The PDK used here is IHP SG13G2 with a modified .lib file: the timing, capacitance and power values were changed, while the .lef, .gds and wire RC files are unchanged. All results below are for the modified .lib, and differ from what the original PDK gives.

**config.mk**
```make
export PLATFORM = ihp-sg13g2
export DESIGN_NAME = lif_neuron_array
export DESIGN_NICKNAME = d
export VERILOG_FILES = /design/src/rtl/snn_pkg.sv /design/src/rtl/lif_neuron_core.sv /design/src/rtl/lif_neuron_array.sv
export SDC_FILE = /design/constraint.sdc
export NUM_CORES = 1
export LEC_CHECK = 0
export BUFFER_PORTS_ARGS = -buffer_cell sg13g2_buf_2
export CAP_MARGIN = 20
export CORE_ASPECT_RATIO = 0.7
export CORE_MARGIN = 22
export CORE_UTILIZATION = 35
export DETAILED_ROUTE_END_ITERATION = 16
export GPL_TIMING_DRIVEN = 0
export LIB_FILES = /design/modified/sg13g2_stdcell_typ_1p20V_25C.lib
export PLACE_DENSITY = 0.53
export SETUP_SLACK_MARGIN = 0.4
export SYNTH_ARGS = -nofsm -noshare
export SYNTH_HDL_FRONTEND = slang
export SYNTH_HIERARCHICAL = 1
export SYNTH_SLANG_ARGS = --single-unit
```
**constraint.sdc**
```tcl
create_clock -name clk -period 3.7 [get_ports clk]
set_input_delay 0.74 -clock clk [delete_from_list [all_inputs] [get_ports clk]]
set_output_delay 0.74 -clock clk [all_outputs]
set_load 0.005 [all_outputs]
```
**src/rtl/snn_pkg.sv**
```systemverilog
// Shared constants for the spiking-neuron blocks: membrane reset modes and
// the refractory-counter width rule.
package snn_pkg;

    localparam int RESET_ZERO     = 0;
    localparam int RESET_SUBTRACT = 1;

    // A neuron without a refractory period still gets a 1-bit counter that stays at zero.
    function automatic int refr_width(input int refractory);
        return (refractory > 0) ? $clog2(refractory + 1) : 1;
    endfunction

endpackage

```
**src/rtl/lif_neuron_core.sv**
```systemverilog
// One leaky integrate-and-fire neuron: saturating leak+input sum, threshold
// compare, selectable post-spike reset and an optional refractory period.
module lif_neuron_core
    import snn_pkg::*;
#(
    parameter int W          = 8,
    parameter int LEAK_SHIFT = 2,
    parameter int REFRACTORY = 0,
    parameter int RESET_MODE = RESET_ZERO
) (
    input  logic         clk,
    input  logic         reset,
    input  logic         in_valid,
    input  logic [W-1:0] syn_in,
    input  logic [W-1:0] threshold,
    output logic         spike
);

    localparam int RW = refr_width(REFRACTORY);

    logic [W-1:0]  state;
    logic [RW-1:0] refr_cnt;
    logic [W-1:0]  leaked;
    logic [W:0]    raw_sum;
    logic [W-1:0]  sum;
    logic          fire;
    logic [W-1:0]  post_spike;

    // The sum is formed one bit wider so an overflow clamps instead of wrapping.
    always_comb begin
        leaked     = state >> LEAK_SHIFT;
        raw_sum    = {1'b0, syn_in} + {1'b0, leaked};
        sum        = raw_sum[W] ? {W{1'b1}} : raw_sum[W-1:0];
        fire       = (sum >= threshold);
        post_spike = (RESET_MODE == RESET_SUBTRACT) ? (sum - threshold) : '0;
    end

    always_ff @(posedge clk or negedge reset) begin
        if (!reset) begin
            state    <= '0;
            refr_cnt <= '0;
            spike    <= 1'b0;
        end else if (!in_valid) begin
            spike <= 1'b0;
        end else if (refr_cnt != '0) begin
            refr_cnt <= refr_cnt - 1'b1;
            state    <= '0;
            spike    <= 1'b0;
        end else if (fire) begin
            spike    <= 1'b1;
            refr_cnt <= RW'(REFRACTORY);
            state    <= post_spike;
        end else begin
            spike <= 1'b0;
            state <= sum;
        end
    end

endmodule

```
**src/rtl/lif_neuron_array.sv**
```systemverilog
// N_NEURONS independent LIF neurons sharing one threshold and timestep strobe;
// spikes appear one cycle after the accepted step, qualified by out_valid.
module lif_neuron_array
    import snn_pkg::*;
#(
    parameter int N_NEURONS  = 4,
    parameter int W          = 8,
    parameter int LEAK_SHIFT = 2,
    parameter int REFRACTORY = 0,
    parameter int RESET_MODE = RESET_ZERO
) (
    input  logic                   clk,
    input  logic                   reset,
    input  logic                   in_valid,
    input  logic [N_NEURONS*W-1:0] syn_in,
    input  logic [W-1:0]           threshold,
    output logic [N_NEURONS-1:0]   spike,
    output logic                   out_valid
);

    for (genvar i = 0; i < N_NEURONS; i++) begin : g_lane
        lif_neuron_core #(
            .W          (W),
            .LEAK_SHIFT (LEAK_SHIFT),
            .REFRACTORY (REFRACTORY),
            .RESET_MODE (RESET_MODE)
        ) u_core (
            .clk       (clk),
            .reset     (reset),
            .in_valid  (in_valid),
            .syn_in    (syn_in[i*W +: W]),
            .threshold (threshold),
            .spike     (spike[i])
        );
    end

    always_ff @(posedge clk or negedge reset) begin
        if (!reset) begin
            out_valid <= 1'b0;
        end else begin
            out_valid <= in_valid;
        end
    end

endmodule
```
**ihp-sg13g2_excerpts/config.mk**
```make
# Some lines of ihp-sg13g2/config.mk
# The design's config.mk overrides what is set with ?=.
export DONT_USE_CELLS += \
sg13g2_lgcp_1 \
sg13g2_sighold \
sg13g2_slgcp_1 \
sg13g2_dfrbp_2
export MIN_ROUTING_LAYER    ?= Metal2
export MAX_ROUTING_LAYER    ?= Metal5
```
**ihp-sg13g2_excerpts/tech.lef**
```lef
# Some lines of ihp-sg13g2/lef/sg13g2_tech.lef
LAYER Metal1
  TYPE ROUTING ;
  DIRECTION HORIZONTAL ;
  PITCH 0.42 ;
  WIDTH 0.16 ;
END Metal1
LAYER Metal2
  TYPE ROUTING ;
  DIRECTION VERTICAL ;
  PITCH 0.48 ;
  WIDTH 0.20 ;
END Metal2
LAYER Metal3
  TYPE ROUTING ;
  DIRECTION HORIZONTAL ;
  PITCH 0.42 ;
  WIDTH 0.20 ;
END Metal3
LAYER Metal4
  TYPE ROUTING ;
  DIRECTION VERTICAL ;
  PITCH 0.48 ;
  WIDTH 0.20 ;
END Metal4
LAYER Metal5
  TYPE ROUTING ;
  DIRECTION HORIZONTAL ;
  PITCH 0.42 ;
  WIDTH 0.20 ;
END Metal5
# Some lines of ihp-sg13g2/lef/sg13g2_stdcell.lef
SITE CoreSite
  CLASS CORE ;
  SIZE 0.48 BY 3.78 ;
END CoreSite
```
**ihp-sg13g2_excerpts/setRC.tcl**
```tcl
# Some lines of ihp-sg13g2/setRC.tcl
# kohm/um and pF/um, for estimates until the routed wires are extracted.
set_layer_rc -layer Metal2 -resistance 2.53519E-03 -capacitance 1.69121E-04
set_layer_rc -layer Metal3 -resistance 1.54329E-03 -capacitance 1.82832E-04
set_layer_rc -layer Metal4 -resistance 6.31424E-04 -capacitance 1.66454E-04
set_layer_rc -layer Metal5 -resistance 6.84051E-04 -capacitance 8.57431E-05
set_wire_rc -signal -resistance 2.07259E-03 -capacitance 1.73072E-04
set_wire_rc -clock -resistance 2.48603E-03 -capacitance 1.44812E-04
```
**ihp-sg13g2_excerpts/modified/cells.lib**
```liberty
/* modified .lib (not the original values) */
/* Excerpt of the modified library that the flow read. It holds, for a selection of cell families,
   the type with the most total area after synthesis of run 1. It also covers part of the worst
   setup path after layout of run 1. Some of that path's arcs have their delay table, with only the
   index points near the path's slews and loads. Where several tables fit an arc's edges, the
   slowest sets its delay; tables that set no delay on this path are left out. Further tables are
   examples, with their first few index points only. Other cells, attributes and tables are omitted.
   */
/* /design/modified/sg13g2_stdcell_typ_1p20V_25C.lib (modified) */
library (sg13g2_stdcell_typ_1p20V_25C) {
  delay_model : table_lookup;
  capacitive_load_unit (1,pf);
  leakage_power_unit : "1pW";
  time_unit : "1ns";
  voltage_unit : "1V";
  nom_voltage : 1.2;
  power_lut_template (POWER_7x7ds1) {
    variable_1 : input_transition_time;
    variable_2 : total_output_net_capacitance;
  }
  lu_table_template (TIMING_DELAY_7x7ds1) {
    variable_1 : input_net_transition;
    variable_2 : total_output_net_capacitance;
  }
  power_lut_template (passive_POWER_7x1ds1) {
    variable_1 : input_transition_time;
  }
  cell (sg13g2_a21o_1) {
    area : 12.7008;
    cell_leakage_power : 145.632;
    pin (X) {
      direction : "output";
      function : "((A1*A2)+B1)";
      internal_power () {
        related_pin : "B1";
        rise_power (POWER_7x7ds1) {
          index_1 ("0.0186, 0.0966");
          index_2 ("0.001, 0.0234, 0.039");
          values ( \
            "0.00417602, 0.00445407, 0.00445503", \
            "0.00393812, 0.00417411, 0.0042637" \
          );
        }
      }
    }
    pin (A1) {
      direction : "input";
      capacitance : 0.00304369;
    }
    pin (A2) {
      direction : "input";
      capacitance : 0.00314422;
    }
    pin (B1) {
      direction : "input";
      capacitance : 0.00294743;
    }
  }
  cell (sg13g2_a22oi_1) {
    area : 10.8486;
    pin (Y) {
      direction : "output";
      function : "!((A1*A2)+(B1*B2))";
      timing () {
        related_pin : "A2";
        timing_sense : negative_unate;
        timing_type : combinational;
        when : "(A1 * B1)";
        cell_fall (TIMING_DELAY_7x7ds1) {
          index_1 ("0.0186, 0.0966");
          index_2 ("0.001, 0.0234, 0.039");
          values ( \
            "0.0653161, 0.193525, 0.280201", \
            "0.106071, 0.243923, 0.331142" \
          );
        }
      }
    }
    pin (A1) {
      direction : "input";
      capacitance : 0.00347604;
    }
    pin (A2) {
      direction : "input";
      capacitance : 0.00346717;
    }
    pin (B1) {
      direction : "input";
      capacitance : 0.00340241;
    }
    pin (B2) {
      direction : "input";
      capacitance : 0.00337724;
    }
  }
  cell (sg13g2_and4_1) {
    area : 14.5152;
    cell_leakage_power : 151.909;
    pin (X) {
      direction : "output";
      function : "(A*B*C*D)";
      timing () {
        related_pin : "C";
        timing_sense : positive_unate;
        timing_type : combinational;
        cell_rise (TIMING_DELAY_7x7ds1) {
          index_1 ("0.174, 0.3294");
          index_2 ("0.001, 0.0234");
          values ( \
            "0.317309, 0.462064", \
            "0.375398, 0.525553" \
          );
        }
      }
    }
    pin (A) {
      direction : "input";
      capacitance : 0.00258305;
    }
    pin (B) {
      direction : "input";
      capacitance : 0.00272041;
    }
    pin (C) {
      direction : "input";
      capacitance : 0.0027154;
    }
    pin (D) {
      direction : "input";
      capacitance : 0.00272407;
    }
  }
  cell (sg13g2_buf_4) {
    area : 14.5152;
    pin (X) {
      direction : "output";
      function : "A";
      timing () {
        related_pin : "A";
        timing_sense : positive_unate;
        timing_type : combinational;
        cell_fall (TIMING_DELAY_7x7ds1) {
          index_1 ("0.0186, 0.0966");
          index_2 ("0.001, 0.0936");
          values ( \
            "0.0680646, 0.138044", \
            "0.108831, 0.17991" \
          );
        }
      }
    }
    pin (A) {
      direction : "input";
      capacitance : 0.00422045;
    }
  }
  cell (sg13g2_dfrbpq_1) {
    area : 48.9888;
    cell_leakage_power : 581.988;
    pin (Q) {
      direction : "output";
      function : "IQ";
      timing () {
        related_pin : "CLK";
        timing_sense : non_unate;
        timing_type : rising_edge;
        cell_rise (TIMING_DELAY_7x7ds1) {
          index_1 ("0.0186, 0.0966");
          index_2 ("0.001, 0.0234, 0.039");
          values ( \
            "0.182885, 0.259221, 0.3099", \
            "0.226843, 0.303851, 0.354667" \
          );
        }
      }
    }
    pin (CLK) {
      direction : "input";
      capacitance : 0.00357289;
      internal_power () {
        rise_power (passive_POWER_7x1ds1) {
          index_1 ("0.0186, 0.0966");
          values ( \
            "0.00983165, 0.00948784" \
          );
        }
      }
    }
    pin (D) {
      direction : "input";
      capacitance : 0.00183131;
    }
    pin (RESET_B) {
      direction : "input";
      capacitance : 0.00656179;
    }
    ff (IQ,IQN) {
      clear : "RESET_B'";
      clocked_on : "CLK";
      next_state : "D";
    }
  }
  cell (sg13g2_inv_1) {
    area : 5.4432;
    cell_leakage_power : 73.0837;
    pin (Y) {
      direction : "output";
      function : "!(A)";
      timing () {
        related_pin : "A";
        timing_sense : negative_unate;
        timing_type : combinational;
        cell_rise (TIMING_DELAY_7x7ds1) {
          index_1 ("0.0186, 0.0966, 0.174");
          index_2 ("0.001, 0.0234, 0.039");
          values ( \
            "0.0339318, 0.14008, 0.211426", \
            "0.0657251, 0.210175, 0.284364", \
            "0.0816078, 0.265699, 0.348541" \
          );
        }
      }
    }
    pin (A) {
      direction : "input";
      capacitance : 0.00283878;
    }
  }
  cell (sg13g2_nand2b_1) {
    area : 9.072;
    cell_leakage_power : 150.483;
    pin (Y) {
      direction : "output";
      function : "!(!A_N*B)";
      timing () {
        related_pin : "A_N";
        timing_sense : positive_unate;
        timing_type : combinational;
        cell_rise (TIMING_DELAY_7x7ds1) {
          index_1 ("0.0186, 0.0966, 0.174");
          index_2 ("0.001, 0.0234, 0.039");
          values ( \
            "0.0474018, 0.106982, 0.146586", \
            "0.0777514, 0.137851, 0.177626", \
            "0.0968922, 0.157542, 0.197253" \
          );
        }
      }
    }
    pin (A_N) {
      direction : "input";
      capacitance : 0.00215249;
    }
    pin (B) {
      direction : "input";
      capacitance : 0.00290436;
    }
  }
  cell (sg13g2_nor3_1) {
    area : 9.072;
    cell_leakage_power : 92.2316;
    pin (Y) {
      direction : "output";
      function : "!(A+B+C)";
      timing () {
        related_pin : "B";
        timing_sense : negative_unate;
        timing_type : combinational;
        cell_fall (TIMING_DELAY_7x7ds1) {
          index_1 ("0.0966, 0.174, 0.3294");
          index_2 ("0.001, 0.0234");
          values ( \
            "0.0782977, 0.174015", \
            "0.100654, 0.223774", \
            "0.13039, 0.298721" \
          );
        }
      }
    }
    pin (A) {
      direction : "input";
      capacitance : 0.00361318;
    }
    pin (B) {
      direction : "input";
      capacitance : 0.00362671;
    }
    pin (C) {
      direction : "input";
      capacitance : 0.00347851;
    }
  }
  cell (sg13g2_o21ai_1) {
    area : 9.072;
    cell_leakage_power : 163.366;
    pin (Y) {
      direction : "output";
      function : "!((A1+A2)*B1)";
      timing () {
        related_pin : "A2";
        timing_sense : negative_unate;
        timing_type : combinational;
        cell_rise (TIMING_DELAY_7x7ds1) {
          index_1 ("0.0186, 0.0966, 0.174");
          index_2 ("0.001, 0.0234");
          values ( \
            "0.102347, 0.378637", \
            "0.15382, 0.440986", \
            "0.189948, 0.501891" \
          );
        }
      }
      internal_power () {
        related_pin : "B1";
        rise_power (POWER_7x7ds1) {
          index_1 ("0.0186, 0.0966");
          index_2 ("0.001, 0.0234");
          values ( \
            "0.00113925, 0.00148473", \
            "0.00103608, 0.00132595" \
          );
        }
      }
    }
    pin (A1) {
      direction : "input";
      capacitance : 0.00384357;
    }
    pin (A2) {
      direction : "input";
      capacitance : 0.00380828;
    }
    pin (B1) {
      direction : "input";
      capacitance : 0.00365898;
    }
  }
  cell (sg13g2_or2_1) {
    area : 9.072;
    cell_leakage_power : 79.2775;
    pin (X) {
      direction : "output";
      function : "(A+B)";
      timing () {
        related_pin : "A";
        timing_sense : positive_unate;
        timing_type : combinational;
        cell_rise (TIMING_DELAY_7x7ds1) {
          index_1 ("0.0186, 0.0966, 0.174");
          index_2 ("0.001, 0.0234, 0.039");
          values ( \
            "0.0890594, 0.193299, 0.261923", \
            "0.147778, 0.252844, 0.321552", \
            "0.185645, 0.292085, 0.360728" \
          );
        }
      }
    }
    pin (A) {
      direction : "input";
      capacitance : 0.00306125;
    }
    pin (B) {
      direction : "input";
      capacitance : 0.00284843;
    }
  }
  cell (sg13g2_xnor2_1) {
    area : 14.5152;
    cell_leakage_power : 200.61;
    pin (Y) {
      direction : "output";
      function : "!(A^B)";
    }
    pin (A) {
      direction : "input";
      capacitance : 0.00607153;
    }
    pin (B) {
      direction : "input";
      capacitance : 0.00549537;
    }
  }
  cell (sg13g2_xor2_1) {
    area : 14.5152;
    pin (X) {
      direction : "output";
      function : "(A^B)";
      timing () {
        related_pin : "B";
        timing_sense : positive_unate;
        timing_type : combinational;
        when : "!A";
        cell_rise (TIMING_DELAY_7x7ds1) {
          index_1 ("0.0186, 0.0966");
          index_2 ("0.001, 0.0234");
          values ( \
            "0.0950707, 0.258251", \
            "0.134844, 0.300782" \
          );
        }
      }
    }
    pin (A) {
      direction : "input";
      capacitance : 0.00620489;
    }
    pin (B) {
      direction : "input";
      capacitance : 0.00554646;
    }
  }
}
```
Results with the modified .lib:
Yosys cells after proc, flatten, opt, wreduce, memory -nomap -nowiden
Index checks and enable logic that the tools add are counted.

storage, ports and cells
  logic and storage cells = 53
  input bits = 43
  output and inout port bits = 5
  flip-flop bits (word level) = 41

operators by class
  add/sub/neg operators = 8
  magnitude comparators = 4
  multiplexer cells = 28

operators with widths
  kind                 number
  $mux 8               12
  $add 8x6->9          4
  $ge 8x8->1           4
  $mux 1               16
  $sub 1x1->1 const B  4

Depth between registers and ports, before layout
Gate-level depths: netlist of run 1.

  depth after elaboration = 6
  mapped depth = 10
  mapped depth without buffers = 10

Modules after synthesis
Netlist of run 1, hierarchy kept.

modules (own cells, without submodules)
  module            times used  area an instance (um2)  cells an instance  seq. area each (um2)
  lif_neuron_core   4           1357.0                  108                342.9
  lif_neuron_array  1           49.0                    1                  49.0

Worst setup path after synthesis of run 1
No wires, ideal clock.

  path type = input -> register
  start = in syn_in[1]
  end = reg g_lane[0].u_core.spike
  required time = 3.551 ns
  path buffers = 0
  arrival time = 2.805 ns
  setup slack = 0.747 ns
  setup time = 0.149 ns
  cell stages on the path = 10
  cell sequence = xor2_1 and4_1 nor4_1 a221oi_1 a21o_1 a22oi_1 o21ai_1 a21o_1 a22oi_1 or2_1

between the ends
  word-level cells in the longest chain between the ends = 6

RTL lines
  what                  RTL line                source
  from (decl)           lif_neuron_array.sv:15  input logic [N_NEURONS*W-1:0] syn_in,
  $add 8x6->9           lif_neuron_core.sv:32   raw_sum = {1'b0, syn_in} + {1'b0, leaked};
  $mux 8                lif_neuron_core.sv:33   sum = raw_sum[W] ? {W{1'b1}} : raw_sum[W-1:0];
  $ge 8x8->1            lif_neuron_core.sv:34   fire = (sum >= threshold);
  $mux 1                lif_neuron_core.sv:49   end else if (fire) begin
  $mux 1                lif_neuron_core.sv:45   end else if (refr_cnt != '0) begin
  $mux 1                lif_neuron_core.sv:43   end else if (!in_valid) begin
  to (signal assigned)  lif_neuron_core.sv:42   spike <= 1'b0;
  to (signal assigned)  lif_neuron_core.sv:44   spike <= 1'b0;
  to (signal assigned)  lif_neuron_core.sv:50   spike <= 1'b1;
  to (decl)             lif_neuron_core.sv:16   output logic spike

Every way passes these cells.
A chain may end at the register's enable or synchronous reset.

Worst setup path after layout of run 1
  start = in syn_in[1]
  end = reg g_lane[0].u_core.state[5]

between the ends
  word-level cells in the longest chain between the ends = 5

RTL lines
  what                  RTL line               source
  $add 8x6->9 *         lif_neuron_core.sv:32
  $mux 8 *              lif_neuron_core.sv:33
  $ge 8x8->1            lif_neuron_core.sv:34
  $mux 8 *              lif_neuron_core.sv:49
  $mux 8 *              lif_neuron_core.sv:45
  to (signal assigned)  lif_neuron_core.sv:52  state <= post_spike;
  to (signal assigned)  lif_neuron_core.sv:55  state <= sum;
  to (decl)             lif_neuron_core.sv:21  logic [W-1:0] state;

Every way passes the cells marked *; elsewhere a longest branch is shown, timed or not.

Cells and area after synthesis of run 1, for the excerpt's cell types
cells by type
  cell              number  area of all instances (um2)
  dfrbpq_1          29      1420.7
  a21o_1            44      558.8
  o21ai_1           40      362.9
  nor3_1            36      326.6
  xnor2_1           20      290.3
  nand2b_1          28      254.0
  xor2_1            16      232.2
  a22oi_1           16      173.6
  or2_1             16      145.2
  inv_1             16      87.1
  and4_1            4       58.1
  other types (13)  168     1567.6
  total             433     5477.1

Slew, load and delay along the final worst setup path of run 1
With extracted wires. A load is pins plus wire; the timer also models wire resistance, so a delay can differ from the table's value at that load.

start of the path
  path type = input -> register
  input arrival = 0.7400 ns

arcs
  cell      pins     edge in and out  input wire delay (ns)  input transition (ns)  load (pF)  arc delay (ns)  arrival at the output (ns)
  buf_2     A to X   rise to rise     0.0000                 0.0001                 0.0171     0.0781          0.8182
  xor2_1    B to X   rise to rise     0.0002                 0.0483                 0.0223     0.2659          1.0843
  and4_1    C to X   rise to rise     0.0002                 0.2644                 0.0096     0.4079          1.4924
  nor3_1    B to Y   rise to fall     0.0001                 0.1111                 0.0046     0.0986          1.5911
  a221oi_1  A2 to Y  fall to rise     0.0000                 0.0923                 0.0099     0.3064          1.8975
  a21o_1    A1 to X  rise to rise     0.0001                 0.2519                 0.0053     0.2358          2.1335
  a22oi_1   B1 to Y  rise to fall     0.0000                 0.0566                 0.0124     0.1378          2.2713
  o21ai_1   A2 to Y  fall to rise     0.0002                 0.1557                 0.0045     0.2291          2.5005
  buf_2     A to X   rise to rise     0.0000                 0.1763                 0.0145     0.1522          2.6527
  a21o_1    A2 to X  rise to rise     0.0002                 0.0496                 0.0043     0.1462          2.7991
  a22oi_1   A2 to Y  rise to fall     0.0000                 0.0552                 0.0063     0.1156          2.9148
  buf_4     A to X   fall to fall     0.0000                 0.0944                 0.0252     0.1261          3.0409
  nor3_1    B to Y   fall to rise     0.0003                 0.0381                 0.0035     0.1409          3.1821

end of the path
  arrival time = 3.1821 ns
  required time = 3.7262 ns
  setup slack = 0.5441 ns

Results with the modified .lib:
==> results.yml, run 1 <==
drt:
  wl_metal4_um: 165
  via_per_inst: 6.34
  drc: 0
  routed_wl_mm: 12.7
  dr.pass1.iters: 4
  wl_per_cell_um: 24.2
  vias: 3331
  metal3_length_mm: 6.15
  wl_metal2_mm: 6.39
  postRouteAntennaNets: 0
  drtIter0Drc: 167
timing:
  slew_violations: 0
  finalCriticalPeriod_ns: 3.16
  max_freq_mhz: 317
  slew_headroom: 0.853
  fin_skew_ns: 0.00347
  whs_ns: 0.466
  max_slew.worst_pin.slew_ns: 0.368
  grt_setup_unrepaired: "false"
  drv_fanout: 0
  setup_viol: 0
  hold_viol_final: 0
  period_share: 0.853
  tns_ns: 0
floorplanning:
  rows: 27
  io-pin-count: 48
  dieArea_um2: 28800
  die_width_um: 194
  n_tap_cell: 0
  start_util: 0.360
  core-area_um2: 15200
  die_h_um: 149
global_routing:
  grt_pass1_wl_mm: 19.6
  track_usage: 0.0591
  grt_overflow_total: 0
  grt_start_max_net_pins: 9
  grt_pass1_vias: 3388
  antenna_found_initial: 0
setup_path:
  required_ns: 3.73
  worstSetupPathType: "in2reg"
  r2r_start: "g_lane[0].u_core/state[3]"
  critPathCaptureType: "flop"
  critPathLaunch: "syn_in[1]"
  cp_max_fo: 5
  start_kind: "input pin"
  crit_arrival_ns: 3.18
logic_synthesis:
  syn-cell-area_um2: 5480
  synth_area_leaders: "dfrbpq_1, a21o_1, o21ai_1, a21oi_1, nor3_1"
  yosysTopAreaCellShare: 0.259
  synth.distinct_cells: 24
  syn_avg_cell_area_um2: 12.7
  synthFlopType: "dfrbpq_1"
  syn_nets: 476
  ys_seq_elements: 29
  synth_cells: 433
  yosys.area.top_type: "dfrbpq_1"
  ys_seq_area_frac: 0.259
  ys_warn_count: 7
placement:
  globalplace.congestion: 0.492
  dp_hpwl_mm: 10.1
  dp.cells: 503
  port_buffers: 47
  place_area_um2: 6070
clock_tree:
  root_buffer: "buf_8"
  htree_num_levels: 3
  cts.sinks: 29
  cts_buffers: 9
  clkSlewWorstSetupHoldPaths_ns: 0.03
  cts_hold_buf: 0
  tritoncts: "built"
  clock_path_buffers: 2
  insertion_delay_ns: 0.20
finish:
  num_antenna_cells: 0
  final_cell_mix: "buf_2, a21o_1, nor2_1, o21ai_1"
  fin_area_um2: 6440
  final_util: 0.423
  drive_above_1_share: 0.160
  syn2layout_area_growth_pct: 17.6
  instances_no_fill: 525
  final_common_cell: "buf_2"
  nNetsFinal: 567
worst_hold_path:
  hold_start: "g_lane[3].u_core/state[3]"
  hp-class: "reg2reg"
job:
  cap_violations: 0
power:
  leakagePower_nw: 756
  ir_drop_uv: 1850
  p_per_area_nw_per_um2: 264
status:
  status: "complete, no violations"
-- cell type report --
cell class                 count  area (um^2)
clock buffer                  12          256
fill                        1024         8790
inverter                      16         87.1
multi-input combinational    388         3980
sequential                    29         1420
timing repair buffer          80          695
-- where the power goes --
group / internal [mW] / switching, mW
combinational: 0.314 / 0.485
sequential: 0.523 / 0.0954
clock: 0.168 / 0.112
-- synthesized netlist by cell type, types with 8 or more instances --
| cell | count |
|---|---|
| a21o_1 | 44 |
| a21oi_1 | 36 |
| a21oi_2 | 8 |
| a22oi_1 | 16 |
| dfrbpq_1 | 29 |
| inv_1 | 16 |
| nand2_1 | 20 |
| nand2b_1 | 28 |
| nand3_1 | 8 |
| nor2_1 | 40 |
| nor2b_1 | 20 |
| nor3_1 | 36 |
| nor4_1 | 8 |
| o21ai_1 | 40 |
| or2_1 | 16 |
| or3_1 | 8 |
| xnor2_1 | 20 |
| xor2_1 | 16 |
-- final timing paths --
| check | cells past startpoint | slack [ns] | end |
|---|---|---|---|
| setup / recovery | 13 | 0.54 | g_lane[0].u_core/state[5] |
| hold / removal | 2 | 0.47 | g_lane[3].u_core/state[3] |
| setup reg to reg | 12 | 0.87 | g_lane[0].u_core/state[5] |
| hold reg to reg | 2 | 0.47 | g_lane[3].u_core/state[3] |
| max in group asynchronous | 3 | 2.35 | g_lane[0].u_core/state[3] |
| min in group asynchronous | 3 | 1.22 | g_lane[2].u_core/state[6] |
-- repair_timing --
item,in CTS,in global routing
hold endpoints to repair,0,0
setup endpoints to repair,0,25
resized for setup,0,5
setup buffers,0,10
-- sequential cells by signal, indices dropped and copies added (netlist names) --
signal and cells:
g_lane.u_core/state 24, g_lane.u_core/spike 4, out_valid 1
-- per-layer routing --
layer,global-route usage,part of all wire,vias to the layer above
Metal4,0,0.013,0
Metal5,0,0,-
Metal1,-,-,1760
Metal2,0.134,0.50,1524
Metal3,0.105,0.48,47
-- through the flow --
step / power, mW / setup slack [ns]
finish: 1.70 / 0.544
global route: 1.83 / 0.378
CTS: 1.67 / 0.470
detailed placement: 1.38 / 0.275
global placement: 1.36 / 0.357
floorplan: 1.18 / 0.747
-- critical path, cell delays in order --
cell and delay (ns):
buf_2 0.08, xor2_1 0.27, and4_1 0.41, nor3_1 0.10, a221oi_1 0.31, a21o_1 0.24, a22oi_1 0.14, o21ai_1 0.23
buf_2 0.15, a21o_1 0.15, a22oi_1 0.12, buf_4 0.13, nor3_1 0.14
-- kinds of logic after synthesis --
logic type / share of synthesized area
buffers and inverters: 0.0159
AOI/OAI and AO/OA: 0.291
DFF: 0.259
and+or+nand+nor: 0.338
xor gates and xnor gates: 0.0954
Power figures use the tool's default switching activity.
==> inputs of run 2 (changes only) <==
--- a/config.mk
+++ b/config.mk
@@ -5,6 +5,7 @@
 export SDC_FILE = /design/constraint.sdc
 export NUM_CORES = 1
 export LEC_CHECK = 0
+export ABC_AREA = 1
 export BUFFER_PORTS_ARGS = -buffer_cell sg13g2_buf_2
 export CAP_MARGIN = 20
 export CORE_ASPECT_RATIO = 0.7
Results with the modified .lib:
==> results.yml, run 2 <==
clock_tree:
  insertion_delay_ns: 0.20
  cts_hold_buf: 0
  cts.repair.resized: 0
  clkSlewWorstSetupHoldPaths_ns: 0.03
  root_buffer: "buf_8"
  cts.sinks: 29
  clock_path_buffers: 2
  tritoncts: "built"
  postCtsSetupBuffers: 0
  htree_num_levels: 3
  cts_buffers: 9
logic_synthesis:
  syn_avg_cell_area_um2: 11.2
  yosys.area.top_type: "dfrbpq_1"
  synth_most_common_cell: "nand2_1"
  synth_area_leaders: "dfrbpq_1, nand2_1, nand2_2, nand3_1, nand3b_1"
  syn_nets: 500
  ys_seq_area_frac: 0.278
  ys_top_cells_by_count: "nand2_1, inv_1, nand3_1"
  synth_cells: 457
  ys_warn_count: 7
  synthFlopType: "dfrbpq_1"
  yosysTopAreaCellShare: 0.278
  syn-cell-area_um2: 5110
  ys_seq_elements: 29
  synth.distinct_cells: 13
timing:
  tns_ns: 0
  slew_violations: 0
  grt_setup_unrepaired: "false"
  max_freq_mhz: 493
  fin_ws_ns: 1.67
  setup_viol: 0
  drv_fanout: 0
  whs_ns: 0.334
  hold_viol_final: 0
  max_slew.worst_pin.slew_ns: 0.343
  fin_skew_ns: 0.00289
  finalCriticalPeriod_ns: 2.03
  slew_headroom: 0.863
  period_share: 0.548
worst_hold_path:
  hp-class: "reg2reg"
  min_to: "g_lane[2].u_core/state[3]"
  hold_start: "g_lane[2].u_core/state[3]"
  hold_depth: 2
power:
  p_int_mw: 0.964
  p_seq_frac: 0.371
  switching_share: 0.381
  ir_drop_uv: 4770
  clock_power_share: 0.184
  leakagePower_nw: 720
  p_per_area_nw_per_um2: 265
  switchingPower_mw: 0.593
  pwr-share-comb: 0.445
global_routing:
  grt_pass1_vias: 2914
  grt_pass1_wl_mm: 16.8
  track_usage: 0.0530
  grt_overflow_total: 0
  grt_start_max_net_pins: 9
  antenna_found_initial: 0
finish:
  multi_input_area_um2: 3350
  num_antenna_cells: 0
  ff_latch_area_um2: 1420
  reg.largest.list: "g_lane.u_core/state x24, g_lane.u_core/spike x4, out_valid x1"
  regMostFlops: "g_lane.u_core/state"
  final_cell_mix: "nand2_1, inv_1, nand3_1"
  instances_no_fill: 527
  nFillCells: 966
  syn2layout_area_growth_pct: 14.9
  largest_reg_flops: 24
  final_common_cell: "nand2_1"
  drive_above_1_share: 0.218
  nNetsFinal: 569
setup_path:
  crit_slowest_cell: "nand3_1"
  path_common_cell: "nand2_2"
  critPathLaunch: "syn_in[0]"
  required_ns: 3.76
  ff2ff_path_depth: 19
  crit_arrival_ns: 2.09
  worstSetupPathType: "in2reg"
  r2r_start: "g_lane[0].u_core/state[2]"
  slowest_delay_ns: 0.21
  path_cells: "buf_2 > nand2_2 > inv_2 > nand3_1 > nand2_1 > nand2_2 > nand2_2 > nand2_2 > nand2_2 > nand2_2 > nand2_2 > nand2_2 > nand2_2 > nand3_1 > nand3_1 > nand2_2 > nand2b_2 > nand2_2 > nand2_1 > nand2_1"
  r2r_slack_ns: 2.04
  cp_max_fo: 5
  start_kind: "input pin"
  critPathCaptureType: "flop"
  worstReg2RegEnd: "g_lane[0].u_core/state[2]"
floorplanning:
  io-pin-count: 48
  n_tap_cell: 0
  rows: 26
  core-area_um2: 14200
  dieArea_um2: 27300
  die_width_um: 188
  start_util: 0.361
  die_h_um: 145
drt:
  drtIter0Drc: 80
  drc: 0
  vias: 2789
  wl_metal4_um: 47
  routed_wl_mm: 10.5
  postRouteAntennaNets: 0
  wl_per_cell_um: 19.9
  via_per_inst: 5.29
  dr.pass1.iters: 4
  metal3_length_mm: 5.26
  wl_metal2_mm: 5.19
placement:
  port_buffers: 47
  dp_slack_ns: 1.44
  globalplace.congestion: 0.484
  dp_hpwl_mm: 8.71
  dp.cells: 515
status:
  status: "complete, no violations"
job:
  cap_violations: 0
==> run 2: changes by cell type in the layout (fill, tap and decap cells not counted), moves of 20 or more <==
cell	previous run	this run
nand2_2	0	44
nand3_1	8	48
nand2_1	20	192
nor3_1	35	0
nand3b_1	0	28
a21oi_1	35	0
o21ai_1	40	0
inv_1	16	52
a21o_1	44	16
nor2b_1	20	0
nor2_1	40	0
==> run 2: worst max-delay path: cells and delay by family <==
family	cells	cell delay, ns
buffers and inverters	2	0.12
AND/OR/NAND/NOR	18	1.23
==> run 2: layout make-up <==
| class | count | share of cell area |
|---|---|---|
| Clock buffer | 12 | 0.0436 |
| Inverter | 60 | 0.0581 |
| Multi-Input combinational cell | 368 | 0.570 |
| Sequential cell | 29 | 0.242 |
| Timing Repair Buffer | 58 | 0.0862 |
==> run 2: power by group through the flow <==
stage	logic [mW]	registers, mW	clock network, mW
2_1_floorplan	0.546	0.571	0
3_3_place_gp	0.672	0.582	0
3_5_place_dp	0.694	0.583	0
4_1_cts	0.697	0.580	0.292
5_1_grt	0.801	0.588	0.306
6_report	0.693	0.578	0.287
==> run 2: metrics by stage <==
stage / power (mW) / cell area, um^2 / util
finish: 1.56 / 5870 / 0.415
global route: 1.69 / 5870 / 0.415
CTS: 1.57 / 5870 / 0.415
detailed placement: 1.28 / 5610 / 0.397
global placement: 1.25 / 5530 / 0.391
floorplan: 1.12 / 5110 / -
==> run 2: worst max-delay path by stage <==
| stage | to | slack [ns] | cells after the start |
|---|---|---|---|
| after CTS | g_lane[3].u_core/state[3] | 1.65 | 20 |
| final | g_lane[0].u_core/state[2] | 1.67 | 20 |
| after global placement | g_lane[3].u_core/state[3] | 1.47 | 20 |
| after floorplan | g_lane[0].u_core/state[2] | 1.81 | 17 |
| after global routing | g_lane[1].u_core/state[2] | 1.46 | 20 |
| after detailed placement | g_lane[3].u_core/state[4] | 1.44 | 20 |
==> run 2: metal layers <==
| layer | share of wire | up-vias | track usage |
|---|---|---|---|
| Metal1 | - | 1588 | - |
| Metal2 | 0.49 | 1190 | 0.116 |
| Metal3 | 0.50 | 11 | 0.0980 |
| Metal4 | 0.0045 | 0 | 0 |
| Metal5 | 0 | - | 0 |
==> run 2: logic make-up (layout without fill, tap and decap cells) <==
logic type      Yosys count  in the layout  share of synthesized area
xor+xnor                 16             16                     0.0455
simple gates            336            336                      0.570
buf+inv                  60            130                     0.0668
flops                    29             29                      0.278
compound gates           16             16                     0.0398
==> inputs of run 3 (changes only) <==
==> constraint.sdc (replaced) <==
create_clock -name clk -period 2 [get_ports clk]
set_input_delay 0.4 -clock clk [delete_from_list [all_inputs] [get_ports clk]]
set_output_delay 0.4 -clock clk [all_outputs]
set_load 0.005 [all_outputs]
Results with the modified .lib:
==> results.yml, run 3 (synthesis gave the netlist of run 2 again) <==
clock_tree:
  clock_path_buffers: 2
  cts.sinks: 29
  insertion_delay_ns: 0.20
  tritoncts: "built"
  clkSlewWorstSetupHoldPaths_ns: 0.03
  htree_num_levels: 3
  root_buffer: "buf_8"
  cts_buffers: 9
placement:
  dp.cells: 515
  globalplace.congestion: 0.484
  port_buffers: 47
  dp_hpwl_mm: 8.71
setup_path:
  path_common_cell: "nand2_2"
  crit_arrival_ns: 1.70
  cp_max_fo: 5
  critPathCaptureType: "flop"
  worstSetupPathType: "in2reg"
  start_kind: "input pin"
  slowest_delay_ns: 0.15
  crit_slowest_cell: "xnor2_1"
  required_ns: 2.06
  path_cells: "buf_2 > xnor2_1 > inv_1 > nand2_2 > nand2_2 > nand2_2 > nand2_2 > nand2_2 > nand2_2 > nand2_2 > nand2_2 > nand3_1 > nand3_1 > nand2_2 > nand2b_2 > nand2_2 > nand2_2 > nand2_2"
  r2r_slack_ns: 0.40
floorplanning:
  dieArea_um2: 27300
  die_h_um: 145
  io-pin-count: 48
  core-area_um2: 14200
  die_width_um: 188
  rows: 26
  n_tap_cell: 0
  start_util: 0.361
power:
  leakagePower_nw: 661
  ir_drop_uv: 6290
  p_per_area_nw_per_um2: 472
finish:
  reg.largest.list: "g_lane.u_core/state x24, g_lane.u_core/spike x4, out_valid x1"
  drive_above_1_share: 0.302
  syn2layout_area_growth_pct: 29.4
  instances_no_fill: 572
  num_antenna_cells: 0
  regMostFlops: "g_lane.u_core/state"
  final_cell_mix: "nand2_1, nand2_2, buf_1, nand3_1, inv_1"
  largest_reg_flops: 24
  nNetsFinal: 614
  final_common_cell: "nand2_1"
drt:
  drc: 0
  postRouteAntennaNets: 0
  dr.pass1.iters: 4
  vias: 3004
  drtIter0Drc: 84
  via_per_inst: 5.25
  routed_wl_mm: 11.4
  wl_per_cell_um: 19.9
global_routing:
  antenna_found_initial: 0
  grt_pass1_wl_mm: 17.1
  track_usage: 0.0540
  busiest_layer: "Metal2"
  grt_overflow_total: 0
  metal4_usage: 0
  grtUsagemetal2: 0.118
  grt_use_metal3: 0.0992
  grt_start_max_net_pins: 9
  grt_pass1_vias: 2956
timing:
  max_freq_mhz: 610
  slew_headroom: 0.862
  fin_skew_ns: 0.00185
  finalCriticalPeriod_ns: 1.64
  max_slew.worst_pin.slew_ns: 0.346
  grt_setup_unrepaired: "true"
  slew_violations: 0
  tns_ns: 0
  hold_viol_final: 0
  drv_fanout: 0
  period_share: 0.819
  setup_viol: 0
worst_hold_path:
  hp-class: "reg2reg"
status:
  status: "complete, no violations"
job:
  cap_violations: 0
-- run 3: cell count changes in the layout (fill, tap and decap cells not counted), moves of 5 or more --
cell | before | now
dfrbpq_1 | 29 | 22
dfrbpq_2 | 0 | 7
buf_8 | 9 | 15
nand2_2 | 44 | 78
buf_2 | 47 | 42
nand2_1 | 192 | 158
buf_1 | 11 | 48
inv_1 | 52 | 43
inv_2 | 8 | 17
-- run 3: power by group --
part,total [mW],switching (mW),internal (mW)
Combinational,1.51,0.881,0.624
Sequential,1.08,0.103,0.979
Clock,0.530,0.219,0.310
Total,3.12,1.20,1.91
-- run 3: path summary, 6_finish.rpt --
path,start,endpoint,cells after the start
worst max-delay path,syn_in[26],g_lane[3].u_core/state[4],18
worst min-delay path,g_lane[1].u_core/state[4],g_lane[1].u_core/state[4],2
worst max register to register,g_lane[3].u_core/state[4],g_lane[3].u_core/state[4],17
worst min register to register,g_lane[1].u_core/state[4],g_lane[1].u_core/state[4],2
max in group asynchronous,reset,g_lane[2].u_core/state[6],3
min in group asynchronous,reset,g_lane[3].u_core/state[7],3
-- run 3: stage by stage --
stage | utilization | area (um^2) | total power, mW | hold slack (ns) | setup slack, ns
2_1_floorplan | - | 5110 | 2.07 | 0.308 | 0.454
3_3_place_gp | 0.391 | 5530 | 2.32 | 0.323 | 0.115
4_1_cts | 0.421 | 5960 | 2.92 | 0.338 | 0.406
3_5_place_dp | 0.397 | 5610 | 2.36 | 0.327 | 0.0795
5_1_grt | 0.467 | 6610 | 3.37 | 0.356 | 0.267
6_report | 0.467 | 6610 | 3.12 | 0.339 | 0.362
-- run 3: repair_timing --
item                                    CTS  global route
pin swaps                                 1            24
resized for setup                         0            68
hold buffers                              0             0
endpoints found under the setup margin   24            28
setup buffers                             9            36
-- run 3: per-layer routing --
layer / wire, um / vias up
Metal2: 5750 / 1302
Metal4: 110 / 0
Metal5: 0 / -
Metal3: 5500 / 20
Metal1: - / 1682
-- run 3: worst max-delay path: cells and delay by family --
family / cells / cell delay, ns
AND/OR/NAND/NOR: 15 / 0.96
buffers and inverters: 2 / 0.18
XOR/XNOR: 1 / 0.15
-- run 3: cell type report --
cell class | instances | area [um^2]
clock buffers | 12 | 256
fillers | 934 | 7540
inverters | 60 | 357
multi-input cells | 368 | 3470
flip-flops and latches | 29 | 1430
repair buffers | 103 | 1100
